$ cat src/rtl/seq_array_divider.sv
// rtl/seq_array_divider.sv - iterative unsigned restoring divider, one quotient bit per clock
module seq_array_divider #(
    parameter int n = 8
) (
    input  logic         clk,
    input  logic         rst,
    input  logic         start,
    input  logic [n-1:0] A,
    input  logic [n-1:0] B,
    output logic [n-1:0] Q,
    output logic [n-1:0] R,
    output logic         busy,
    output logic         done,
    output logic         div_by_zero
);

    localparam int CW = $clog2(n + 1);

    typedef enum logic [1:0] {IDLE, CALC, DONE} state_t;

    state_t          state;
    logic [n-1:0]    p;
    logic [n-1:0]    dividend;
    logic [n-1:0]    divisor;
    logic [CW-1:0]   cnt;

    logic [n:0]      shifted;
    logic [n:0]      diff;
    logic            neg;
    logic [n-1:0]    p_next;
    logic [n-1:0]    dividend_next;

    // The partial remainder always stays below the divisor, so n bits of storage
    // suffice; the n+1-bit subtract exposes the borrow as the sign bit.
    always_comb begin
        shifted       = {p, dividend[n-1]};
        diff          = shifted - {1'b0, divisor};
        neg           = diff[n];
        p_next        = neg ? shifted[n-1:0] : diff[n-1:0];
        dividend_next = {dividend[n-2:0], ~neg};
    end

    always_ff @(posedge clk or posedge rst) begin
        if (rst) begin
            state       <= IDLE;
            p           <= '0;
            dividend    <= '0;
            divisor     <= '0;
            cnt         <= '0;
            Q           <= '0;
            R           <= '0;
            busy        <= 1'b0;
            done        <= 1'b0;
            div_by_zero <= 1'b0;
        end else begin
            case (state)
                IDLE, DONE: begin
                    done <= 1'b0;
                    if (start) begin
                        if (B == '0) begin
                            state       <= DONE;
                            Q           <= '1;
                            R           <= A;
                            div_by_zero <= 1'b1;
                            done        <= 1'b1;
                        end else begin
                            state    <= CALC;
                            dividend <= A;
                            divisor  <= B;
                            p        <= '0;
                            cnt      <= CW'(n);
                            busy     <= 1'b1;
                        end
                    end else begin
                        state <= IDLE;
                    end
                end
                CALC: begin
                    // Quotient bits enter the dividend register from the LSB as its MSBs leave.
                    p        <= p_next;
                    dividend <= dividend_next;
                    cnt      <= cnt - CW'(1);
                    if (cnt == CW'(1)) begin
                        state       <= DONE;
                        Q           <= dividend_next;
                        R           <= p_next;
                        div_by_zero <= 1'b0;
                        done        <= 1'b1;
                        busy        <= 1'b0;
                    end
                end
                default: state <= IDLE;
            endcase
        end
    end

endmodule

$ cat config.mk
export PLATFORM = asap7
export DESIGN_NAME = seq_array_divider
export DESIGN_NICKNAME = d
export VERILOG_FILES = /design/src/rtl/seq_array_divider.sv
export SDC_FILE = /design/constraint.sdc
export NUM_CORES = 1
export LEC_CHECK = 0
export ABC_AREA = 1
export BUFFER_PORTS_ARGS = -buffer_cell BUFx2_ASAP7_75t_R
export CAP_MARGIN = 20
export CORE_MARGIN = 2.5
export CORE_UTILIZATION = 53
export CORNER = BC
export CTS_CLUSTER_DIAMETER = 40
export CTS_CLUSTER_SIZE = 24
export DETAILED_ROUTE_END_ITERATION = 8
export PLACE_DENSITY = 0.77
export SYNTH_ARGS = -nofsm -noshare
export SYNTH_HDL_FRONTEND = slang
export SYNTH_SLANG_ARGS = --single-unit
export TNS_END_PERCENT = 50
$ cat constraint.sdc
# times in ps, capacitances in fF
create_clock -name clk -period 230 [get_ports clk]
set_input_delay 57.5 -clock clk [delete_from_list [all_inputs] [get_ports clk]]
set_output_delay 57.5 -clock clk [all_outputs]
set_load 1 [all_outputs]
==> results, run 1 <==
- Power spread over the standard cell area amounts to 47470 nW/µm².
- The total power after layout is 0.002557 W.
- The post-route setup TNS is -91.43 ps.
- The number of remaining DRC errors is 0.
- After detailed routing, the total wire length is 839 µm.
- The post-layout instance count excluding filler cells is 502.
- 0 antenna diodes ended up in the layout.
- The number of clock buffers inserted by TritonCTS is 5.
- During I/O placement, the number of pins put on the boundary was 38.
- The clock period minus worst slack is 239.2 ps.
- The area growth from synthesis to layout is 25.00%.
- The synthesized netlist devotes 22.43% of its cell area to simple gates.
- The initial core utilization is 55.65%.
- The beginning of the worst hold path is B[1].
- For the pin with the worst max-slew slack, the measured transition is 115.1 ps.
- Sorting the synthesized cells by area gives the leading types as DFFASRHQNx1_ASAP7_75t_R (43%), NOR2x1_ASAP7_75t_R (12%), AO21x1_ASAP7_75t_R (6.9%), OAI21x1_ASAP7_75t_R (5.4%), INVx1_ASAP7_75t_R (5.1%).
- The tree is rooted in a BUFx2_ASAP7_75t_R.
- The category of the most critical setup path is register to register.
- The main combinational cell family by area after synthesis is simple AND/OR/NAND/NOR gates.
- The startpoint identified for the worst register-to-register timing path is divisor[0].
- Setup repair after global routing could not meet its margin everywhere.
- The largest net degree at the start of global routing is 50.
- The post-place setup slack is -13.82 ps.
- The worst slew margin relative to its limit is 64.04%.
- After Yosys synthesis, full adders, half adders and majority gates account for 0.4736% of the synthesized area.
- The fmax is 4.181 GHz.
- The flip-flop and latch count after synthesis is 49.
- The final core utilization is 69.56%.
- The total M3 wirelength after detailed routing is 411 µm.
- The number of standard-cell rows in the floorplan is 32.
- The final weighted congestion in routability-driven placement is 0.5383.
- Following the worst setup path forward leads to its endpoint at R[7].
- The power dissipated by switching net loads is 0.001124 W.
- The wire length on M4 is 103 µm.
- The startpoint type of the worst setup path is a register.
- The synthesized netlist occupies a cell area of 43.10 µm².
- The combinational fraction of design power is 67.4%.
- The first global-routing pass estimated 1363 µm of wire.
- The number of port buffers is 37.
- The cell count after placement is 489.
- The region available for standard cell placement spans 77.45 µm².
- The routed length on M2 is 307 µm.
- The residual overflow from global routing is 0.
- Of all nets on the critical path, the largest fanout is 6.
- At the later pin of the worst-skew pair, clock insertion delay measures 42 ps.
- The share of total power in the clock network is 6.2%.
- The average instance in the mapped netlist occupies 0.1351 µm².
- The most repeated cell in the gate-level netlist after synthesis is NOR2x1_ASAP7_75t_R.
- In the global route stage, overall resource usage came out at 5.291%.
- The fraction of power spent switching nets is 43.95%.
- The worst reg2reg path endpoint is R[7].
- The final antenna-violating net count is 0.
- The worst hold path class is primary input to register.
- The number of design-rule violations left by the first detailed-router iteration is 74.
- The dominant register cell in the synthesized netlist is DFFASRHQNx1_ASAP7_75t_R.
- The average wire per standard cell is 1.671 µm.
- Setup slack on the critical path of the routed design comes to -9.204 ps.
- For the final database, setup skew stands at 4.661 ps.
- Max-cap violations in this run came to 0.
- The critical path arrival is 267 ps.
- STA classifies the critical path endpoint as a register.
- Registers are responsible for 26.4% of the overall power.
- The area share of the leading cell type in the synthesized netlist is 43.10%.
- The HPWL after detailed placement is 662.2 µm.
- The maximum ir drop on the vdd rail is 0.01067 V.
- Summed over all instances, the cell type with the most area after synthesis is DFFASRHQNx1_ASAP7_75t_R.
- The detailed-router iteration count before antenna repair is 2.
- The vias after detailed routing is 2969.
- The net count reported at finish is 457.
- The final max-slew violation count is 0.
- Counting the fill cells in the layout gives 421.
- The clock-pin slew reported for the worst setup and hold paths after clock tree synthesis is 32 ps.
- The maximum root-to-sink buffer count is 2.
- The reg-to-reg setup timing slack is -9 ps.
- By count the netlist is led by NOR2x1_ASAP7_75t_R (57), INVx1_ASAP7_75t_R (50), DFFASRHQNx1_ASAP7_75t_R (49).
- Of all flip-flops after synthesis, the portion carrying an async set or reset was 100.0%.
- TritonCTS built the clock tree.
- The total internal power is 0.001433 W.
- The die area is 196.5 µm².
- The checks that failed: negative setup slack.
- STA puts the critical path data required time at 258 ps.
- Tracing the worst setup path back leads to its startpoint at divisor[0].
- Setup violations remaining at the end of the flow were counted as 18.
- The die height is 14.02 µm.
- The area fraction in compound gates after synthesis is 20.74%.
- The number of hold-slack violations in the final timing report is 0.
- The via count of the first global-routing pass is 2789.
- The die width is 14.02 µm.
- Counting distinct cell types in the post-synthesis netlist gives 26.
- Using the TritonRoute via totals, the vias-per-cell ratio works out to 5.914.
- The CTS H-tree depth is 2.
- The number of instances in the synthesized netlist is 319.
- After clock tree synthesis, the flow added hold-fix buffers numbering 0.
- After layout, the worst path uses 104.0% of the clock period.
- Cells with a size suffix above 1 make up 32.65% of the layout.
- The number of synthesis warnings is 1.
- The worst register-to-register path has a depth of 13.
- Clock tree synthesis found a total of 49 sinks.
- The synthesized-area fraction occupied by xor and xnor cells is 5.954%.
- The leakage power summed over all cells is 27.41 nW.
- The run finished, with violations left.
- The share of the Yosys chip area taken by registers is 43.10%.
-- what timing repair did --
action | CTS | global route
setup endpoints to repair | 17 | 18
pin swaps | 23 | 6
gates resized for setup | 15 | 0
setup buffers | 4 | 1
-- placed cells by master, fill, tap and decap left out --
cell,instances
NAND3x1_ASAP7_75t_R,1
AOI221x1_ASAP7_75t_R,1
OAI21x1_ASAP7_75t_R,20
INVx3_ASAP7_75t_R,1
AND4x1_ASAP7_75t_R,1
NAND2x1_ASAP7_75t_R,18
FAx1_ASAP7_75t_R,1
AO21x1_ASAP7_75t_R,34
AOI22x1_ASAP7_75t_R,2
XOR2x2_ASAP7_75t_R,11
NOR2x1_ASAP7_75t_R,42
BUFx8_ASAP7_75t_R,1
OR2x2_ASAP7_75t_R,2
BUFx3_ASAP7_75t_R,33
BUFx2_ASAP7_75t_R,43
XNOR2x2_ASAP7_75t_R,5
DFFASRHQNx1_ASAP7_75t_R,49
OA21x2_ASAP7_75t_R,9
OR4x1_ASAP7_75t_R,2
TIEHIx1_ASAP7_75t_R,49
AND3x1_ASAP7_75t_R,6
AOI211x1_ASAP7_75t_R,2
AOI21x1_ASAP7_75t_R,16
INVx1_ASAP7_75t_R,50
NOR3x1_ASAP7_75t_R,1
NOR2x2_ASAP7_75t_R,17
BUFx6f_ASAP7_75t_R,4
AND2x2_ASAP7_75t_R,17
-- metrics by stage --
stage                     cell area [µm²]  hold WS [ps]
after global placement              51.82         43.36
after floorplan                     45.20         40.60
final                               53.87         25.31
after CTS                           53.79         24.91
after global routing                53.87         22.88
after detailed placement            51.82         43.79
-- layout make-up --
type,count,area [µm²],area share [%]
multi-input cells,208,22.25,41.30
flip-flops and latches,49,18.57,34.48
repair buffers,74,6.167,11.45
inverters,50,2.187,4.060
tie cells,49,2.143,3.978
well taps,64,1.866,3.464
clock buffers,7,0.6124,1.137
clock inverters,1,0.07290,0.1353
-- how the worst min path moves through the flow --
stage | to | slack [ps] | cells past startpoint
finish | divisor[1] | 25 | 2
detailed placement | dividend[6] | 44 | 1
global placement | dividend[5] | 43 | 1
global route | divisor[4] | 23 | 2
CTS | divisor[7] | 25 | 2
floorplan | p[2] | 41 | 1
-- state kept, by name (all words and copies together), names as in the netlist --
signal,count
Q,8
R,8
dividend,8
divisor,8
p,8
cnt,4
state,2
busy,1
div_by_zero,1
done,1
-- worst max-delay path, stage by stage, from the launching register on --
cell and delay, ps:
DFFASRHQNx1_ASAP7_75t_R 47, INVx1_ASAP7_75t_R 9, NAND2x1_ASAP7_75t_R 11, INVx1_ASAP7_75t_R 11, FAx1_ASAP7_75t_R 27, OAI21x1_ASAP7_75t_R 15, AOI21x1_ASAP7_75t_R 15, NAND2x1_ASAP7_75t_R 13
AOI21x1_ASAP7_75t_R 11, OAI21x1_ASAP7_75t_R 11, BUFx6f_ASAP7_75t_R 22, NOR2x2_ASAP7_75t_R 10, NOR2x2_ASAP7_75t_R 11, AOI21x1_ASAP7_75t_R 9
-- power by group through the flow --
stage	sequential, W	combinational (W)	clock, W
after floorplan	0.000673	0.00128	0
after global placement	0.000684	0.00159	0
after detailed placement	0.000685	0.00160	0
after CTS	0.000674	0.00172	0.000161
after global routing	0.000685	0.00180	0.000170
final	0.000675	0.00172	0.000159
-- cell families (layout without fill, tap and decap cells) --
| logic type | count (synthesis) | in the layout |
|---|---|---|
| adder cells (fa/ha/maj) | 1 | 1 |
| XOR/XNOR | 16 | 16 |
| other | 1 | 49 |
| AND/OR/NAND/NOR | 107 | 107 |
| AO/OA/AOI/OAI | 84 | 84 |
| flip-flops | 49 | 49 |
| buffers and inverters | 61 | 132 |
-- layer usage --
layer | global-route usage [%] | vias to the layer above | part of all wire (%)
M1 | - | 1183 | -
M2 | 11.54 | 1601 | 37
M3 | 10.42 | 163 | 49
M4 | 2.700 | 22 | 12
M5 | 1.088 | 0 | 2.1
M6 | 0 | 0 | 0
M7 | 0 | - | 0
No activity file was read; power rests on OpenSTA's default activity.
==> run 2, diff against run 1 <==
--- a/config.mk
+++ b/config.mk
@@ -14,6 +14,7 @@
 export CTS_CLUSTER_DIAMETER = 40
 export CTS_CLUSTER_SIZE = 24
 export DETAILED_ROUTE_END_ITERATION = 8
+export GPL_TIMING_DRIVEN = 0
 export PLACE_DENSITY = 0.77
 export SYNTH_ARGS = -nofsm -noshare
 export SYNTH_HDL_FRONTEND = slang
==> results, run 2 (synthesized netlist as in run 1, its figures left out) <==
- The run finished, with violations left.
- The die area is 196.5 µm² (unchanged).
- The maximum ir drop on the vdd rail is 0.009074 V (-15%).
- The layout cell share with drive strength beyond 1 is 27.29% (-5.4 points).
- The power density over cell area is 46090 nW/µm² (-2.9%).
- The final core utilization came to 67.19% (-2.4 points).
- The commonest non-fill, non-tap cell in the layout is NOR2x1_ASAP7_75t_R.
- The die height was 14.02 µm (unchanged).
- The area of placed instances is 50.23 µm² (-3.1%).
- The post-route fraction of the period consumed by the critical path is 105.5% (+1.5 points).
- The final max-slew violation count is 0 (unchanged).
- The maximum root-to-sink buffer count is 2 (unchanged).
- The initial core utilization was 55.65% (unchanged).
- The worst setup path is of the register to register kind.
- The actual transition at the worst max-transition pin came to 85.04 ps (-30.04 ps).
- The cell repeated most along the worst path is AOI21x1_ASAP7_75t_R.
- The clock tree from TritonCTS is built.
- The count of clock tree sinks is 49 (unchanged).
- The HPWL after detailed placement is 645.1 µm (-2.6%).
- The maximum net fanout on the critical path is 5 (-1).
- The number of buffers inserted by hold repair at cts came to 0 (unchanged).
- The count of inserted antenna diode cells came to 0 (unchanged).
- In this run the critical register-to-register path is launched from divisor[0].
- The number of remaining DRC errors was 0 (unchanged).
- The required time of the critical path came to 258 ps (about the same).
- The fmax came to 4.121 GHz (-1.4%).
- The final non-filler cell area is 52.04 µm² (-3.4%).
- The beginning of the worst hold path is B[7].
- The residual overflow from global routing came to 0 (unchanged).
- The number of hold-slack violations in the final timing report is 0 (unchanged).
- The leakage power summed over all cells came to 25.48 nW (-7.0%).
- The post-layout instance count excluding filler cells is 489 (-2.6%).
- The element type at the critical path end is a register.
- The final antenna-violating net count is 0 (unchanged).
- The global-route wire length before repair is 1306 µm (-4.2%).
- The number of standard-cell rows in the floorplan is 32 (unchanged).
- The total global routing track utilization is 5.076% (-0.21 points).
- The net count reported at finish is 444 (-2.8%).
- The number of port buffers is 37 (unchanged).
- The number of fillers in the final layout was 446 (+5.9%).
- The worst reg2reg path endpoint is R[0].
- The clock tree root buffer cell is BUFx2_ASAP7_75t_R.
- The smallest setup slack after layout is -12.67 ps (-3.470 ps).
- The largest net degree at the start of global routing came to 23 (-54%).
- The area growth from synthesis to layout is 20.74%.
- The vias after detailed routing is 2858 (-3.7%).
- The worst hold path class is primary input to register.
- Walking the worst path, the cells encountered are INVx1, NAND2x1, INVx2, FAx1, OAI21x1, AOI21x1, NAND2x1, AOI21x1, OAI21x1, BUFx3, NOR2x1, NOR2x1, AOI21x1.
- In the layout the commonest cells are NOR2x1_ASAP7_75t_R (57), BUFx2_ASAP7_75t_R (50), DFFASRHQNx1_ASAP7_75t_R (49), TIEHIx1_ASAP7_75t_R (49), INVx1_ASAP7_75t_R (49).
- The final setup violation count is 16 (-2).
- The reg-to-reg setup timing slack is -13 ps (-3 ps).
- The count of pins on the block boundary was 38 (unchanged).
- The worst slew margin relative to its limit is 73.43% (+9.4 points).
- The clock period minus worst slack is 242.7 ps (+3.470 ps).
- The detailed-router iteration count before antenna repair is 3 (+1).
- The number of design-rule violations left by the first detailed-router iteration is 71 (-4.1%).
- The die width is 14.02 µm (unchanged).
- The setup skew after layout is 5.723 ps (+1.063 ps).
- The via count of the first global-routing pass is 2773 (-0.57%).
- The startpoint type of the worst setup path is a register.
- The length in cells of the worst reg-to-reg path is 13 (unchanged).
- The slowest stage cell on the critical path is DFFASRHQNx1_ASAP7_75t_R.
- The number of clock buffers inserted by TritonCTS is 5 (unchanged).
- The hold-critical path depth is 2 (unchanged).
- The core outline area is 77.45 µm² (unchanged).
- The clock latency reported for the late side of the worst-skew pair came to 43 ps (about the same).
- The checks that failed: negative setup slack.
- Setup repair after global routing could not meet its margin everywhere.
- The max-cap violation count is 0 (unchanged).
- The critical path arrival is 271 ps (+4 ps).
- The final weighted congestion in routability-driven placement was 0.5564 (+3.4%).
- The cell count after placement came to 470 (-3.9%).
- For hold timing, the worst endpoint is divisor[7].
- The clock-pin slew reported for the worst setup and hold paths after clock tree synthesis was 31 ps (about the same).
- The average wire per standard cell was 1.630 µm (-2.5%).
- The detailed-route wire length is 797 µm (-5.0%).
- The number of vias per cell after detailed routing is 5.845 (-1.2%).
- The largest incremental delay on the critical path is 49 ps (+2 ps).
- The CTS H-tree depth is 2 (unchanged).
run 2: how the worst max path moves through the flow:
| stage | startpoint | to | slack, ps | cells after the start |
|---|---|---|---|---|
| 2_1_floorplan | divisor[0] | p[0] | -10 | 13 |
| 3_3_place_gp | divisor[0] | p[5] | -31 | 13 |
| 3_5_place_dp | divisor[0] | p[5] | -33 | 13 |
| 4_1_cts | divisor[0] | R[0] | -14 | 13 |
| 5_1_grt | divisor[0] | R[0] | -24 | 14 |
| 6_report | divisor[0] | R[0] | -13 | 13 |
run 2: per-stage QoR:
stage          hold slack (ps)  power [W]  worst slack, ps  setup TNS, ps
2_1_floorplan            40.60   0.001950           -10.32         -157.2
3_3_place_gp             42.81   0.002142           -30.80         -515.5
3_5_place_dp             42.83   0.002161           -32.99         -565.8
4_1_cts                  24.57   0.002393           -13.77         -189.8
5_1_grt                  23.07   0.002501           -23.69         -349.7
6_report                 25.63   0.002399           -12.67         -163.9
run 2: critical path: cells and delay by family, from the launching register on:
family	cells	cell delay [ps]
flip-flops	1	49
adder cells (fa/ha/maj)	1	29
buffers and inverters	3	39
AND/OR/NAND/NOR	4	48
AO/OA/AOI/OAI	5	62
run 2: power breakdown:
part	switching (W)	total, W	internal (W)
Sequential	0.000121	0.000672	0.000551
Clock	0.000107	0.000175	0.0000688
Combinational	0.000818	0.00155	0.000732
run 2: layout make-up:
class                           count  area, µm²  area share, %
Clock buffer                        7     0.6707          1.289
Clock inverter                      1     0.1021         0.1961
Sequential cell                    49      18.57          35.70
Inverter                           50      2.202          4.231
Tie cell                           49      2.143          4.119
Timing Repair Buffer               50      4.184          8.041
Buffer                             11     0.9185          1.765
Multi-Input combinational cell    208      21.37          41.08
Tap cell                           64      1.866          3.586
run 2: layer usage:
layer	share of wire [%]	vias up	wire length, µm	GRT usage, %
M1	-	1157	-	-
M2	39	1556	314	11.12
M3	48	123	383	10.09
M4	9.7	22	77	2.216
M5	2.6	0	21	1.252
M6	0	0	0	0
M7	0	-	0	0
run 2: what timing repair did:
item,in CTS,in global routing
pin swaps,17,5
gates resized for setup,0,1
setup endpoints to repair,18,18
hold endpoints to repair,0,0
setup buffers,9,2
==> run 3, diff against run 2 <==
--- a/config.mk
+++ b/config.mk
@@ -16,6 +16,7 @@
 export DETAILED_ROUTE_END_ITERATION = 8
 export GPL_TIMING_DRIVEN = 0
 export PLACE_DENSITY = 0.77
+export RECOVER_POWER = 25
 export SYNTH_ARGS = -nofsm -noshare
 export SYNTH_HDL_FRONTEND = slang
 export SYNTH_SLANG_ARGS = --single-unit
==> results, run 3 (synthesized netlist as in run 1, its figures left out) <==
- The flow ran to the end, but the final reports show violations.
- The final reports fail on negative setup slack.
- The number of design-rule violations left by the first detailed-router iteration is 84 (+18%).
- The clock-pin slew reported for the worst setup and hold paths after clock tree synthesis came to 35 ps (+4 ps).
- The final core utilization came to 66.94% (-0.24 points).
- For this design, the slowest cell found on the critical path is DFFASRHQNx1_ASAP7_75t_R.
- The fmax was 4.117 GHz (about the same).
- Leaving out fill and tap cells, the most frequent cells in the layout are NOR2x1_ASAP7_75t_R (57), BUFx2_ASAP7_75t_R (51), DFFASRHQNx1_ASAP7_75t_R (49), TIEHIx1_ASAP7_75t_R (49), INVx1_ASAP7_75t_R (49).
- The power density over cell area is 46290 nW/µm² (+0.43%).
- The maximum net fanout on the critical path came to 4 (-1).
- The final antenna-violating net count came to 0 (unchanged).
- The number of hold-slack violations in the final timing report is 0 (unchanged).
- The count of clock tree sinks is 49 (unchanged).
- The clock latency reported for the late side of the worst-skew pair is 43 ps (about the same).
- The share of total power in the clock network is 7.3% (about the same).
- Leaving out fill and tap cells, the most frequent cell in the layout is NOR2x1_ASAP7_75t_R.
- The max-cap violation count is 0 (unchanged).
- The number of clock buffers inserted by TritonCTS came to 5 (unchanged).
- The layout cell share with drive strength beyond 1 is 27.29% (unchanged).
- The share of power burned in registers came to 28.0% (about the same).
- The total global routing track utilization came to 5.076% (unchanged).
- The total M3 wirelength after detailed routing is 384 µm (+0.26%).
- The final max-slew violation count was 0 (unchanged).
- The leakage power summed over all cells is 25.27 nW (-0.85%).
- The final hold slack is 23.03 ps (-2.597 ps).
- The final weighted congestion in routability-driven placement was 0.5564 (unchanged).
- The fraction of power spent switching nets came to 43.71% (+0.087 points).
- Setup repair after global routing could not meet its margin everywhere.
- The number of buffers inserted by hold repair at cts is 0 (unchanged).
- The maximum ir drop on the vdd rail was 0.009093 V (+0.20%).
- The maximum root-to-sink buffer count came to 2 (unchanged).
- The combinational fraction of design power is 64.7% (about the same).
- From synthesis to final layout, the design area changed by 20.30%.
- The routed length on M2 was 316 µm (+0.64%).
- The net count reported at finish is 444 (unchanged).
- The setup skew after layout was 5.764 ps (+0.04069 ps).
- The die height came to 14.02 µm (unchanged).
- The post-route fraction of the period consumed by the critical path is 105.6% (about the same).
- The critical path goes through INVx1, NAND2x1, INVx2, FAx1, OAI21x1, AOI21x1, NAND2x1, AOI21x1, OAI21x1, BUFx3, NOR2x1, NOR2x1, AOI21x1.
- The via count of the first global-routing pass is 2773 (unchanged).
- The number of vias per cell after detailed routing is 5.949 (+1.8%).
- The actual transition at the worst max-transition pin is 74.88 ps (-10.15 ps).
- The power dissipated by switching net loads came to 0.001049 W (+0.26%).
- The number of port buffers is 37 (unchanged).
- The detailed-router iteration count before antenna repair is 4 (+1).
- The initial core utilization is 55.65% (unchanged).
- The total internal power is 0.001351 W (about the same).
- The smallest setup slack after layout was -12.92 ps (-0.2421 ps).
- The worst slew margin relative to its limit is 76.60% (+3.2 points).
- The largest net degree at the start of global routing is 23 (unchanged).
- The worst setup path is of the register to register kind.
- The clock tree from TritonCTS is built.
- The count of pins on the block boundary is 38 (unchanged).
- The core outline area is 77.45 µm² (unchanged).
- The clock period minus worst slack is 242.9 ps (+0.2421 ps).
- The residual overflow from global routing was 0 (unchanged).
- The tree is rooted in a BUFx2_ASAP7_75t_R.
- The HPWL after detailed placement is 645.1 µm (unchanged).
- The final setup violation count was 16 (unchanged).
- The number of standard-cell rows in the floorplan is 32 (unchanged).
- The number of remaining DRC errors was 0 (unchanged).
- The required time of the critical path is 258 ps (about the same).
- The critical path arrival is 271 ps (about the same).
- In this design, the critical path's most frequently occurring cell is AOI21x1_ASAP7_75t_R.
- The worst hold path class is primary input to asynchronous set/reset pin.
- The post-route setup TNS is -168.9 ps (-4.995 ps).
- The detailed-route wire length came to 801 µm (+0.50%).
- The average wire per standard cell was 1.638 µm (+0.50%).
- The global-route wire length before repair is 1306 µm (unchanged).
- The wire length on M4 is 78 µm (+1.3%).
- Signal routing reaches up to M5.
- The vias after detailed routing is 2909 (+1.8%).
- The die width is 14.02 µm (unchanged).
- The count of inserted antenna diode cells is 0 (unchanged).
- The largest incremental delay on the critical path came to 49 ps (about the same).
- The startpoint type of the worst setup path is a register.
- The CTS H-tree depth is 2 (unchanged).
- The element type at the critical path end is a register.
- The die area is 196.5 µm² (unchanged).
==> run 3: changes by cell type in the layout (fill, tap and decap cells not counted) <==
cell and change:
BUFx12f_ASAP7_75t_R -1, BUFx2_ASAP7_75t_R +1
==> run 3: final cells by class <==
type,instances,area [µm²]
Inverter,50,2.202
Clock inverter,1,0.1021
Timing Repair Buffer,50,3.995
Multi-Input combinational cell,208,21.37
Sequential cell,49,18.57
Buffer,11,0.9185
Fill cell,446,25.60
Clock buffer,7,0.6707
Tie cell,49,2.143
Tap cell,64,1.866
==> run 3: what timing repair did <==
action / 4_1_cts / 5_1_grt
setup endpoints to repair: 18 / 18
pin swaps: 17 / 5
hold endpoints to repair: 0 / 0
setup buffers: 9 / 2
gates resized for setup: 0 / 1
==> run 3: path summary, 6_finish.rpt <==
path / start / to / slack, ps / cells past startpoint
setup / recovery: divisor[0] / R[0] / -13 / 13
hold / removal: rst / cnt[1] / 23 / 2
setup reg to reg: divisor[0] / R[0] / -13 / 13
hold reg to reg: p[2] / p[2] / 43 / 1
max in group asynchronous: rst / p[3] / 132 / 3
min in group clk: B[7] / divisor[7] / 26 / 2
==> run 3: power groups by stage <==
stage          Combinational, W  Clock [W]  Sequential, W
2_1_floorplan           0.00128          0       0.000673
3_3_place_gp            0.00145          0       0.000687
3_5_place_dp            0.00147          0       0.000688
4_1_cts                 0.00154   0.000176       0.000672
5_1_grt                 0.00163   0.000184       0.000683
6_report                0.00155   0.000176       0.000672
==> run 3: per-layer routing <==
metal,vias up,track usage (%)
M7,-,0
M6,0,0
M5,0,1.252
M4,21,2.216
M3,139,10.09
M2,1592,11.12
M1,1157,-
==> run 3: critical path: cells and delay by family, from the launching register on <==
| kind | cells | cell delay (ps) |
|---|---|---|
| adder cells (fa/ha/maj) | 1 | 29 |
| AND/OR/NAND/NOR | 4 | 46 |
| buffers and inverters | 3 | 39 |
| flip-flops | 1 | 49 |
| AO/OA/AOI/OAI | 5 | 63 |
==> run 3: stage by stage <==
| stage | std cells | setup slack [ps] | instance area [µm²] | power (W) |
|---|---|---|---|---|
| after CTS | 487 | -13.77 | 51.85 | 0.002393 |
| after global routing | 489 | -23.69 | 51.85 | 0.002500 |
| after global placement | 468 | -30.80 | 49.76 | 0.002142 |
| after floorplan | 367 | -10.32 | 45.20 | 0.001950 |
| final | 489 | -12.92 | 51.85 | 0.002400 |
| after detailed placement | 470 | -32.99 | 50.23 | 0.002161 |
